## config.mk

```make
export PLATFORM = ihp-sg13g2
export DESIGN_NAME = step_divider
export DESIGN_NICKNAME = d
export VERILOG_FILES = /design/src/rtl/step_divider.sv
export SDC_FILE = /design/constraint.sdc
export NUM_CORES = 1
export LEC_CHECK = 0
export ABC_AREA = 0
export BUFFER_PORTS_ARGS = -buffer_cell sg13g2_buf_2
export CORE_ASPECT_RATIO = 0.7
export CORE_UTILIZATION = 64
export CTS_CLUSTER_SIZE = 7
export DETAILED_ROUTE_END_ITERATION = 16
export MAX_ROUTING_LAYER = Metal4
export PLACE_DENSITY = 0.9
export SLEW_MARGIN = 20
export SYNTH_ARGS = -nofsm -noshare
export SYNTH_HDL_FRONTEND = slang
export SYNTH_SLANG_ARGS = --single-unit
```

## constraint.sdc

```tcl
create_clock -name clk -period 5.32 [get_ports clk]
set_input_delay 0.798 -clock clk [delete_from_list [all_inputs] [get_ports clk]]
set_output_delay 0.798 -clock clk [all_outputs]
set_load 0.01 [all_outputs]
```

## src/rtl/step_divider.sv

```systemverilog
// step_divider: sequential unsigned fixed-point divider, the responder on the
// motion-core divider interface.
//   quotinent = floor((divident << FRAC_BITS) / divisor)
// Restoring algorithm. It retires one quotient bit per clock by default, or
// two bits per clock when DIV_RADIX4_EN is defined.
//
// Optional feature macro: DIV_RADIX4_EN
//   undefined : radix-2, result WIDTH+FRAC_BITS clocks after the accepting edge
//   defined   : two chained restoring steps per clock, half the latency.
//               WIDTH+FRAC_BITS must be even.
//
// Ports:
//   clk           rising-edge clock
//   reset         synchronous, active-high reset
//   divident      unsigned numerator, sampled when start_divide=1
//   divisor       unsigned denominator, sampled when start_divide=1
//   start_divide  request pulse; accepted in any state, aborts a running divide
//   quotinent     result; it changes only on a completion edge
//   divide_done   level, high while quotinent belongs to the last accepted request
//   busy          high while an iteration is in progress
module step_divider #(
    parameter int WIDTH     = 32,
    parameter int FRAC_BITS = 32
) (
    input  logic                       clk,
    input  logic                       reset,
    input  logic [WIDTH-1:0]           divident,
    input  logic [WIDTH-1:0]           divisor,
    input  logic                       start_divide,
    output logic [WIDTH+FRAC_BITS-1:0] quotinent,
    output logic                       divide_done,
    output logic                       busy
);

    localparam int QW = WIDTH + FRAC_BITS;
`ifdef DIV_RADIX4_EN
    localparam int BITS_PER_CLK = 2;
`else
    localparam int BITS_PER_CLK = 1;
`endif
    localparam int STEPS = QW / BITS_PER_CLK;
    localparam int CW    = $clog2(STEPS + 1);

    localparam logic [0:0] IDLE = 1'b0;
    localparam logic [0:0] RUN  = 1'b1;

`ifdef DIV_RADIX4_EN
    generate
        if ((QW % 2) != 0) begin : g_odd_width
            $error("step_divider: WIDTH+FRAC_BITS must be even with DIV_RADIX4_EN");
        end
    endgenerate
`endif

    logic [0:0]       state;
    logic [WIDTH-1:0] div_r;
    logic [QW-1:0]    num_sr;
    logic [QW-1:0]    q_sr;
    // The partial remainder is always below the divisor, so WIDTH bits are
    // enough to store it. The extra compare bit lives only in t below.
    logic [WIDTH-1:0] rem;
    logic [CW-1:0]    cnt;

    logic [WIDTH-1:0] rem_nxt;
    logic [QW-1:0]    num_nxt;
    logic [QW-1:0]    q_nxt;
    logic [WIDTH:0]   t;

    // One or two restoring steps chained combinationally.
    always_comb begin
        rem_nxt = rem;
        num_nxt = num_sr;
        q_nxt   = q_sr;
        t       = '0;
        for (int i = 0; i < BITS_PER_CLK; i++) begin
            t       = {rem_nxt, num_nxt[QW-1]};
            num_nxt = {num_nxt[QW-2:0], 1'b0};
            if (t >= {1'b0, div_r}) begin
                // The true difference is below the divisor, so a WIDTH-bit
                // subtraction that wraps modulo 2^WIDTH gives the exact value.
                rem_nxt = t[WIDTH-1:0] - div_r;
                q_nxt   = {q_nxt[QW-2:0], 1'b1};
            end else begin
                rem_nxt = t[WIDTH-1:0];
                q_nxt   = {q_nxt[QW-2:0], 1'b0};
            end
        end
    end

    always_ff @(posedge clk) begin
        if (reset) begin
            state       <= IDLE;
            div_r       <= '0;
            num_sr      <= '0;
            q_sr        <= '0;
            rem         <= '0;
            cnt         <= '0;
            quotinent   <= '0;
            divide_done <= 1'b0;
            busy        <= 1'b0;
        end else if (start_divide) begin
            // A start is accepted in any state. It also wins over a completion
            // on the same edge, so quotinent keeps its previous value.
            state       <= RUN;
            div_r       <= divisor;
            num_sr      <= {divident, {FRAC_BITS{1'b0}}};
            q_sr        <= '0;
            rem         <= '0;
            cnt         <= CW'(STEPS);
            divide_done <= 1'b0;
            busy        <= 1'b1;
        end else if (state == RUN) begin
            num_sr <= num_nxt;
            q_sr   <= q_nxt;
            rem    <= rem_nxt;
            cnt    <= cnt - CW'(1);
            if (cnt == CW'(1)) begin
                quotinent   <= q_nxt;
                divide_done <= 1'b1;
                busy        <= 1'b0;
                state       <= IDLE;
            end
        end
    end

endmodule

```

==> results of run 1 <==
## placed cells by master (no fill, tap or decap), drive strengths merged, types with 10 or more instances in the layout
| cell | instances |
|---|---|
| nor3 | 20 |
| a21oi | 255 |
| dfrbpq | 233 |
| o21ai | 61 |
| xor2 | 15 |
| xnor2 | 43 |
| and2 | 12 |
| nor2 | 58 |
| nand3 | 16 |
| nor4 | 11 |
| inv | 36 |
| nand2 | 417 |
| nand4 | 11 |
| buf | 304 |
| nand2b | 48 |
| a21o | 10 |
| tiehi | 233 |
| a221oi | 20 |
| nor2b | 35 |
| mux2 | 34 |
## stage by stage
step,utilization (%),std cells,hold slack [ns],area [µm²],setup WS [ns]
floorplan,-,1726,0.273,24400,3.36
global placement,73.2,1855,0.280,25500,2.87
detailed placement,73.2,1855,0.291,25500,2.69
CTS,79.1,1905,0.298,27500,2.57
global route,79.1,1905,0.310,27500,2.34
finish,79.1,1905,0.297,27500,2.50
## cells in the mapped netlist, types with 8 or more instances
master / instances / area share, %
dfrbpq_1: 233 / 50
nand2_1: 417 / 13
nand2b_1: 46 / 1.8
and2_1: 12 / 0.48
inv_1: 36 / 0.86
nand4_1: 11 / 0.53
o21ai_1: 61 / 2.4
a21o_1: 8 / 0.45
nor2b_1: 31 / 1.2
nor3_1: 20 / 0.80
xnor2_1: 43 / 2.7
nor4_1: 9 / 0.43
nor2_1: 58 / 1.9
buf_2: 9 / 0.36
a221oi_1: 20 / 1.3
mux2_1: 34 / 2.7
buf_1: 105 / 3.3
nand3_1: 16 / 0.64
xor2_1: 15 / 0.96
a21oi_1: 253 / 10
## per-layer routing
| layer | vias to the layer above | wire [µm] | global-route usage, % | share of wire (%) |
|---|---|---|---|---|
| Metal5 | - | 0 | - | 0 |
| Metal2 | 5246 | 24400 | 31.7 | 51 |
| Metal1 | 5730 | - | - | - |
| Metal3 | 497 | 20500 | 18.8 | 43 |
| Metal4 | 0 | 2830 | 0.585 | 5.9 |
## kinds of logic after synthesis
family          after synthesis
mux                          34
compound gates              352
simple gates                655
flops                       233
xor+xnor                     58
other cells                   1
buf+inv                     161
## worst paths after layout
kind | startpoint | endpoint | slack, ns
max | div_r[3]$_SDFFE_PP0P_ | rem[8]$_SDFFE_PP0P_ | 2.50
min | quotinent[48]$_SDFFE_PP0P_ | quotinent[48]$_SDFFE_PP0P_ | 0.30
max reg2reg | div_r[3]$_SDFFE_PP0P_ | rem[8]$_SDFFE_PP0P_ | 2.50
min reg2reg | quotinent[48]$_SDFFE_PP0P_ | quotinent[48]$_SDFFE_PP0P_ | 0.30
## layout make-up
| type | count | area [µm²] | share of cell area, % |
|---|---|---|---|
| sequential | 233 | 11400 | 41.4 |
| inverter | 36 | 196 | 0.712 |
| tie | 233 | 1690 | 6.14 |
| multi-input combinational | 1099 | 10100 | 36.6 |
| clock buffer | 50 | 2070 | 7.52 |
| timing repair buffer | 254 | 2080 | 7.56 |
## flip-flops by register name, summed over array words and instances (netlist names)
register,cells
quotinent,64
div_r,32
rem,32
num_sr,32
cnt,7
divide_done,1
state,1
busy,1
q_sr,63
## worst max-delay path: cells and delay by family, from the launching register on
kind / cells / cell delay [ns]
compound gates: 6 / 1.05
xor+xnor: 1 / 0.13
buf+inv: 3 / 0.56
flops: 1 / 0.22
simple gates: 4 / 0.71
## power breakdown
group	internal [mW]	switching, mW
Clock	1.24	0.573
Sequential	2.42	0.0285
Combinational	0.152	0.244
Total	3.81	0.846
==> summary.txt, run 1 <==
Floorplan
  – Number of top-level pins: between 100 and 150
  – Die Ht: roughly 190 µm
  – Die footprint: approximately 50000 µm²
  – Initial Util: approximately two thirds
  – TAP cells: 0
  – Core ar.: 34800 µm²
  – Site row count: 41
  – Die width: 260 µm

Place
  – I/O Buffers: approximately 130
  – HPWL after detailed placement: 34.0 mm
  – Routability cong.: 0.678

CTS
  – Worst skew pair latency: 0.30 ns
  – Maximum buffer depth of the clock tree: 3
  – Cts repair resizes: 0
  – H-tree lvl count: 3
  – CTS tree: done
  – CTS Hold Buffers Added: 0
  – Clk pin slew, worst setup/hold paths: ~0.020 ns
  – Sink Count: 233
  – Num CTS Buffers: 43
  – Root buf cell: buf_8
  – Setup Fix Bufs, Post-CTS: 0

STA
  – Least-Margin Pin Slew: roughly 0.41 ns
  – Tmin final: between 2 and 3 ns
  – Clock Skews: between 0.01 and 0.015 ns
  – F_max: about 350 MHz
  – Slew margin rel.: between 80% and 90%
  – Setup violations, final: 0
  – Hold Fails Final Rpt: 0
  – Setup TNS: 0 ns
  – Number of max-fanout violations in the final report: 0
  – Slew Limit Fails: 0
  – Fin crit share: a little over half
  – Unrepaired setup endpoints after global routing: no

Yosys
  – Simple-Gate Fraction of Synth Area: ~23%
  – Largest family of logic cells by synthesized area: simple AND/OR/NAND/NOR gates
  – Flops & latches, synth: 233
  – Complex-gate fraction of the synthesized area: ~15%
  – XOR/XNOR Fraction of Synth Area: under 10%
  – Syn Area/Cell: around 15 µm²
  – Synth unique cells: 35
  – Synthesis Warnings: 1
  – Cell Area, Synth: 22800 µm²
  – Post-Synthesis Cells: 1494
  – Top FF cell, synth: dfrbpq_1
  – Multiplexer area fraction after synthesis: between 2 and 3%
  – Sequential-to-total area share from yosys stat: 50.2%

Route
  – DR DRC count: 0
  – DR pass1 iterations: 6
  – Final ANT Viol Nets: 0
  – Via count: around 11000
  – Total wire length: ~48 mm
  – DR iter-0 viols: between 800 and 900
  – Vias per inst: between 6 and 7
  – Routed wire length per instance: 25.0 µm

Worst setup path
  – CP max stage delay: roughly 0.27 ns
  – CP endpoint kind: flip-flop
  – Worst r2r path cells: 14
  – Crit path kind: reg2reg
  – Worst path slowest cell: o21ai_1
  – Setup crit start kind: flip-flop
  – WP data required: 5.48 ns
  – CP Data Arrival Time: 2.98 ns
  – CP Cell Sequence: nor2b_2 > o21ai_1 > a22oi_1 > nor3_1 > o21ai_1 > nand4_1 > o21ai_1 > a21o_2 > buf_1 > buf_1 > buf_1 > nor2_1 > xnor2_1 > a21oi_1
  – Critical path peak fanout: 8

Global route
  – Grt ovf: 0
  – First-pass GRT wire length: 75.6 mm
  – Vias in the first global route: around 12000
  – Total track usage: between 10% and 20%
  – Largest net degree at the start of global routing: 9
  – Initial antenna violation count: 0

Layout
  – Inserted Diodes: 0
  – Final-stage net count: 1967
  – Share of post-route cells with drive strength above 1: between 10 and 15%
  – P&R area growth vs syn: 21.1%
  – Fill cells: about 1300

Status
  – Status: complete, no violations

Worst hold path
  – Hold Path Depth: 2
  – Hold crit path type: reg2reg

Pwr
  – Worst VDD drop: between 4000 and 5000 µV
  – Total power: 4.66 mW
  – Pwr Density: around 170 nW/µm²
  – Lkg Pwr: approximately 640 nW

Run
  – Number of max-cap violations: 0
No activity file was read; power rests on OpenSTA's default activity.
==> run 2: changes to the inputs <==
--- a/config.mk
+++ b/config.mk
@@ -8,11 +8,11 @@
 export ABC_AREA = 0
 export BUFFER_PORTS_ARGS = -buffer_cell sg13g2_buf_2
 export CORE_ASPECT_RATIO = 0.7
-export CORE_UTILIZATION = 64
+export CORE_UTILIZATION = 54
 export CTS_CLUSTER_SIZE = 7
 export DETAILED_ROUTE_END_ITERATION = 16
 export MAX_ROUTING_LAYER = Metal4
-export PLACE_DENSITY = 0.9
+export PLACE_DENSITY = 0.81
 export SLEW_MARGIN = 20
 export SYNTH_ARGS = -nofsm -noshare
 export SYNTH_HDL_FRONTEND = slang
==> constraint.sdc (replaced) <==
create_clock -name clk -period 2.35 [get_ports clk]
set_input_delay 0.3525 -clock clk [delete_from_list [all_inputs] [get_ports clk]]
set_output_delay 0.3525 -clock clk [all_outputs]
set_load 0.01 [all_outputs]
==> summary.txt, run 2 (synthesis results as in run 1) <==
CTS
  – CTS tree: done
  – H-tree lvl count: 3
  – Worst skew pair latency: roughly 0.30 ns
  – Root buf cell: buf_8
  – Num CTS Buffers: 43
  – Maximum buffer depth of the clock tree: 3
  – Sink Count: roughly 230
  – Clk pin slew, worst setup/hold paths: 0.03 ns

Worst hold path
  – Hold crit path type: in2reg

STA
  – F_max: about 450 MHz
  – Setup violations, final: 0
  – Fin crit share: between 90% and 100%
  – Number of max-fanout violations in the final report: 0
  – Hold Fails Final Rpt: 0
  – Least-Margin Pin Slew: between 0.3 and 0.4 ns
  – Tmin final: 2.20 ns
  – Slew Limit Fails: 0
  – Slew margin rel.: roughly 87%
  – Clock Skews: just under 0.009 ns
  – Setup TNS: 0 ns

Floorplan
  – Number of top-level pins: roughly 130
  – Die Ht: between 200 and 250 µm
  – Die width: approximately 280 µm
  – Site row count: between 40 and 50
  – TAP cells: 0
  – Initial Util: about 55%
  – Die footprint: about 58000 µm²
  – Core ar.: 41600 µm²

Route
  – Via count: about 11000
  – Final ANT Viol Nets: 0
  – Total wire length: approximately 43 mm
  – DR DRC count: 0
  – Routed wire length per instance: roughly 22 µm
  – Wire length on Metal3: 19.7 mm
  – DR pass1 iterations: 5
  – DR iter-0 viols: between 500 and 600
  – Highest routed metal layer: Metal4
  – Wire length on Metal2: ~22 mm
  – Metal4 wire length: around 1.2 mm
  – Vias per inst: around 5.6

Layout
  – Post-Layout Cell Count: ~1900
  – Most common cell after layout, fill and taps aside: nand2_1
  – Inserted Diodes: 0
  – Most flop-heavy register: quotinent
  – Share of post-route cells with drive strength above 1: around 10%
  – Largest register FFs: 64
  – Final-stage net count: around 2000
  – P&R area growth vs syn: 21.5%
  – Largest regs: quotinent x64, q_sr x63
  – Most frequent cells in the layout: 416 x nand2_1, 253 x a21oi_1, 233 x dfrbpq_1, 233 x tiehi, 134 x buf_2

Global route
  – Initial antenna violation count: 0
  – Grt ovf: 0
  – First-pass GRT wire length: slightly below 70 mm
  – Largest net degree at the start of global routing: 9
  – Total track usage: 13.2%
  – Vias in the first global route: between 10000 and 15000

Worst setup path
  – Worst r2r path cells: 12
  – Setup crit start kind: flip-flop
  – Worst setup startpoint: rem[11]$_SDFFE_PP0P_
  – CP Cell Sequence: nand2b_2 > a21oi_1 > a221oi_1 > or4_1 > and4_1 > a21o_2 > a221oi_1 > buf_2 > o21ai_1 > a21oi_1 > mux2_1 > o21ai_1
  – Worst path top cell family by delay: compound AO/OA/AOI/OAI gates
  – Worst path slowest cell: dfrbpq_1
  – CP endpoint kind: flip-flop
  – R2r endpoint: rem[31]$_SDFFE_PP0P_
  – CP max stage delay: between 0.2 and 0.3 ns
  – Critical path peak fanout: 8
  – WP depth: 12
  – R2R setup slack: between 0.1 and 0.15 ns
  – Crit path kind: reg2reg
  – Buffers & Inverters on Critical Path: 1
  – CP Data Arrival Time: around 2.4 ns
  – Reg2reg start: rem[11]$_SDFFE_PP0P_
  – Setup crit end: rem[31]$_SDFFE_PP0P_
  – WP data required: about 2.5 ns

Pwr
  – Clock share of power: between 30% and 40%
  – Flop pwr share: a little over half
  – Total power: about 10 mW
  – Net Sw Frac: approximately 18%
  – Pwr Density: 380 nW/µm²
  – Lkg Pwr: just over 1000 nW
  – Sw Pwr: around 1.9 mW
  – Worst VDD drop: 9250 µV
  – Logic gate share of total power: about 8.4%
  – Int Pwr: 8.64 mW

Place
  – I/O Buffers: between 100 and 150
  – DP Cell Count: approximately 1900
  – HPWL after detailed placement: approximately 33 mm
  – Routability cong.: between 0.6 and 0.7

Run
  – Number of max-cap violations: 0

Status
  – Status: complete, no violations
-- run 2: cell types whose count changed in the layout (fill, tap and decap cells not counted), sizes merged --
cell and delta:
buf +12
-- run 2: how the worst min path moves through the flow --
stage	start	slack, ns	cells after the start	end
floorplan	q_sr[62]$_SDFFE_PP0P_	0.27	2	quotinent[63]$_SDFFE_PP0P_
global placement	divide_done$_SDFFE_PP0P_	0.28	2	divide_done$_SDFFE_PP0P_
detailed placement	divide_done$_SDFFE_PP0P_	0.28	2	divide_done$_SDFFE_PP0P_
CTS	divident[4]	0.20	3	num_sr[36]$_SDFFE_PP0P_
global route	divisor[10]	0.20	3	div_r[10]$_SDFFE_PP0P_
finish	divisor[28]	0.23	3	div_r[28]$_SDFFE_PP0P_
-- run 2: power groups by stage --
stage	Clock (mW)	Sequential, mW	Combinational, mW
final	4.07	5.55	0.880
after CTS	4.11	5.55	0.856
after floorplan	0	5.55	0.691
after detailed placement	0	5.59	0.847
after global placement	0	5.58	0.829
after global routing	4.25	5.55	0.974
-- run 2: per-stage QoR --
stage | area [µm²] | worst slack (ns) | hold slack, ns | util, %
global placement | 25500 | 0.261 | 0.282 | 61.3
detailed placement | 25500 | 0.136 | 0.284 | 61.3
global route | 27600 | -0.0264 | 0.196 | 66.4
finish | 27600 | 0.148 | 0.227 | 66.4
floorplan | 24400 | 0.386 | 0.273 | -
CTS | 27600 | 0.116 | 0.200 | 66.3
-- run 2: routing by layer --
layer	global-route usage [%]	vias up
Metal5	-	-
Metal2	22.5	4779
Metal4	0.120	0
Metal1	-	5743
Metal3	16.2	255
-- run 2: repair_timing --
| action | in CTS | in global routing |
|---|---|---|
| hold buffers | 0 | 0 |
| setup buffers | 0 | 5 |
| endpoints found under the setup margin | 0 | 25 |
| resized for setup | 0 | 2 |
-- run 2: area by class of cell --
cell class	count	area, µm²
fillers	2046	14000
flip-flops and latches	233	11400
multi-input cells	1099	10100
repair buffers	266	2170
clock buffers	50	2070
tie cells	233	1690
inverters	36	196
-- run 2: tightest hold or removal path: stages --
cell and delay [ns]:
buf_2 0.06, nand2_1 0.03, a21oi_1 0.05
==> run 3: changes to the inputs <==
--- a/config.mk
+++ b/config.mk
@@ -9,6 +9,7 @@
 export BUFFER_PORTS_ARGS = -buffer_cell sg13g2_buf_2
 export CORE_ASPECT_RATIO = 0.7
 export CORE_UTILIZATION = 54
+export CTS_BUF_LIST = sg13g2_buf_16
 export CTS_CLUSTER_SIZE = 7
 export DETAILED_ROUTE_END_ITERATION = 16
 export MAX_ROUTING_LAYER = Metal4
==> summary.txt, run 3 (synthesis results as in run 1) <==
Pwr
  – Total power: roughly 11 mW
  – Pwr Density: a little under 400 nW/µm²
  – Lkg Pwr: 1030 nW
  – Worst VDD drop: between 10000 and 15000 µV

Layout
  – Most common cell after layout, fill and taps aside: nand2_1
  – P&R area growth vs syn: 22.4%
  – Final-stage net count: 1981
  – Cell area after layout: between 20000 and 30000 µm²
  – Share of post-route cells with drive strength above 1: 10.3%
  – Final core occ: between 60% and 70%
  – Most frequent cells in the layout: 416 x nand2_1, 253 x a21oi_1, 233 x dfrbpq_1, 233 x tiehi
  – Largest register FFs: 64
  – Most flop-heavy register: quotinent
  – Inserted Diodes: 0
  – Largest regs: quotinent x64, q_sr x63

Place
  – Placed cell area: roughly 26000 µm²
  – Routability cong.: 0.606
  – I/O Buffers: 132
  – HPWL after detailed placement: roughly 33 mm

Worst hold path
  – Hold crit path type: in2reg
  – Min-delay src: divisor[28]
  – Hold path endpoint: div_r[28]$_SDFFE_PP0P_
  – Hold Path Depth: 3

Floorplan
  – Site row count: 45
  – Core ar.: 41600 µm²
  – Die width: 280 µm
  – TAP cells: 0
  – Die footprint: 58000 µm²
  – Initial Util: between 50% and 60%
  – Die Ht: ~210 µm
  – Number of top-level pins: 133

CTS
  – Sink Count: 233
  – Maximum buffer depth of the clock tree: 3
  – Num CTS Buffers: between 40 and 50
  – CTS Hold Buffers Added: 0
  – Root buf cell: buf_16
  – Clk pin slew, worst setup/hold paths: ~0.020 ns
  – H-tree lvl count: 3
  – Worst skew pair latency: about 0.26 ns
  – CTS tree: done

Worst setup path
  – Reg2reg start: div_r[5]$_SDFFE_PP0P_
  – CP Data Arrival Time: 2.36 ns
  – Critical path peak fanout: 7
  – R2R setup slack: approximately 0.11 ns
  – Worst setup startpoint: div_r[5]$_SDFFE_PP0P_
  – Setup crit start kind: flip-flop
  – R2r endpoint: rem[4]$_SDFFE_PP0P_
  – CP endpoint kind: flip-flop
  – Worst r2r path cells: 12
  – WP data required: 2.48 ns
  – Crit path kind: reg2reg

STA
  – Hold Fails Final Rpt: 0
  – Slew margin rel.: just under 90%
  – Number of max-fanout violations in the final report: 0
  – F_max: around 450 MHz
  – Setup violations, final: 0
  – Least-Margin Pin Slew: between 0.3 and 0.4 ns
  – Hold slack: 0.269 ns
  – Slew Limit Fails: 0
  – Clock Skews: between 0.004 and 0.005 ns
  – Tmin final: 2.24 ns
  – Fin crit share: a little over nine tenths

Route
  – Highest routed metal layer: Metal4
  – DR iter-0 viols: slightly below 500
  – Final ANT Viol Nets: 0
  – Wire length on Metal3: around 20 mm
  – DR pass1 iterations: 5
  – DR DRC count: 0
  – Routed wire length per instance: 22.4 µm
  – Metal4 wire length: roughly 1.1 mm
  – Via count: 10860
  – Total wire length: about 43 mm
  – Wire length on Metal2: around 22 mm
  – Vias per inst: between 5 and 6

Status
  – Status: complete, no violations

Global route
  – Largest net degree at the start of global routing: 9
  – Grt ovf: 0
  – Total track usage: 13.2%
  – Vias in the first global route: 11047
  – First-pass GRT wire length: 68.3 mm
  – Initial antenna violation count: 0

Run
  – Number of max-cap violations: 0
run 3: through the flow:
| stage | setup TNS, ns | worst slack (ns) | instances |
|---|---|---|---|
| after floorplan | 0 | 0.386 | 1726 |
| after global placement | 0 | 0.261 | 1862 |
| after detailed placement | 0 | 0.136 | 1862 |
| after CTS | 0 | 0.0944 | 1912 |
| after global routing | -0.121 | -0.0284 | 1919 |
| final | 0 | 0.112 | 1919 |
run 3: how the worst max path moves through the flow:
stage               slack (ns)                   end  cells after the start
CTS                       0.09   rem[4]$_SDFFE_PP0P_                     12
finish                    0.11   rem[4]$_SDFFE_PP0P_                     12
global placement          0.26  rem[18]$_SDFFE_PP0P_                     12
global route             -0.03   rem[4]$_SDFFE_PP0P_                     12
floorplan                 0.39  rem[28]$_SDFFE_PP0P_                     15
detailed placement        0.14   rem[3]$_SDFFE_PP0P_                     12
run 3: timing repair:
action	CTS	global route
setup endpoints to repair	0	24
endpoints found under the hold margin	0	0
resized for setup	0	2
setup buffers	0	7
run 3: worst max-delay path, cell delays in order (launching register included):
cell and delay (ns):
dfrbpq_1 0.23, nand2b_1 0.14, a221oi_1 0.09, a21oi_1 0.17
o21ai_1 0.20, o21ai_1 0.16, nand4_1 0.19, o21ai_1 0.22
a21o_2 0.20, buf_1 0.18, nor2_1 0.09, xnor2_1 0.13
a21oi_1 0.11
run 3: final cells by class:
cell class,instances,area [µm²]
Fill cell,2017,13800
Sequential cell,233,11400
Timing Repair Buffer,268,2190
Tie cell,233,1690
Inverter,36,196
Clock buffer,50,2270
Multi-Input combinational cell,1099,10100
run 3: power breakdown:
part | internal [mW] | switching, mW
clock | 3.09 | 1.31
sequential | 5.49 | 0.0630
combinational | 0.356 | 0.526
total | 8.93 | 1.90
run 3: routing by layer:
| metal | global-route usage (%) | vias to the layer above |
|---|---|---|
| Metal1 | - | 5753 |
| Metal2 | 22.4 | 4857 |
| Metal3 | 16.3 | 250 |
| Metal4 | 0.0973 | 0 |
| Metal5 | - | - |
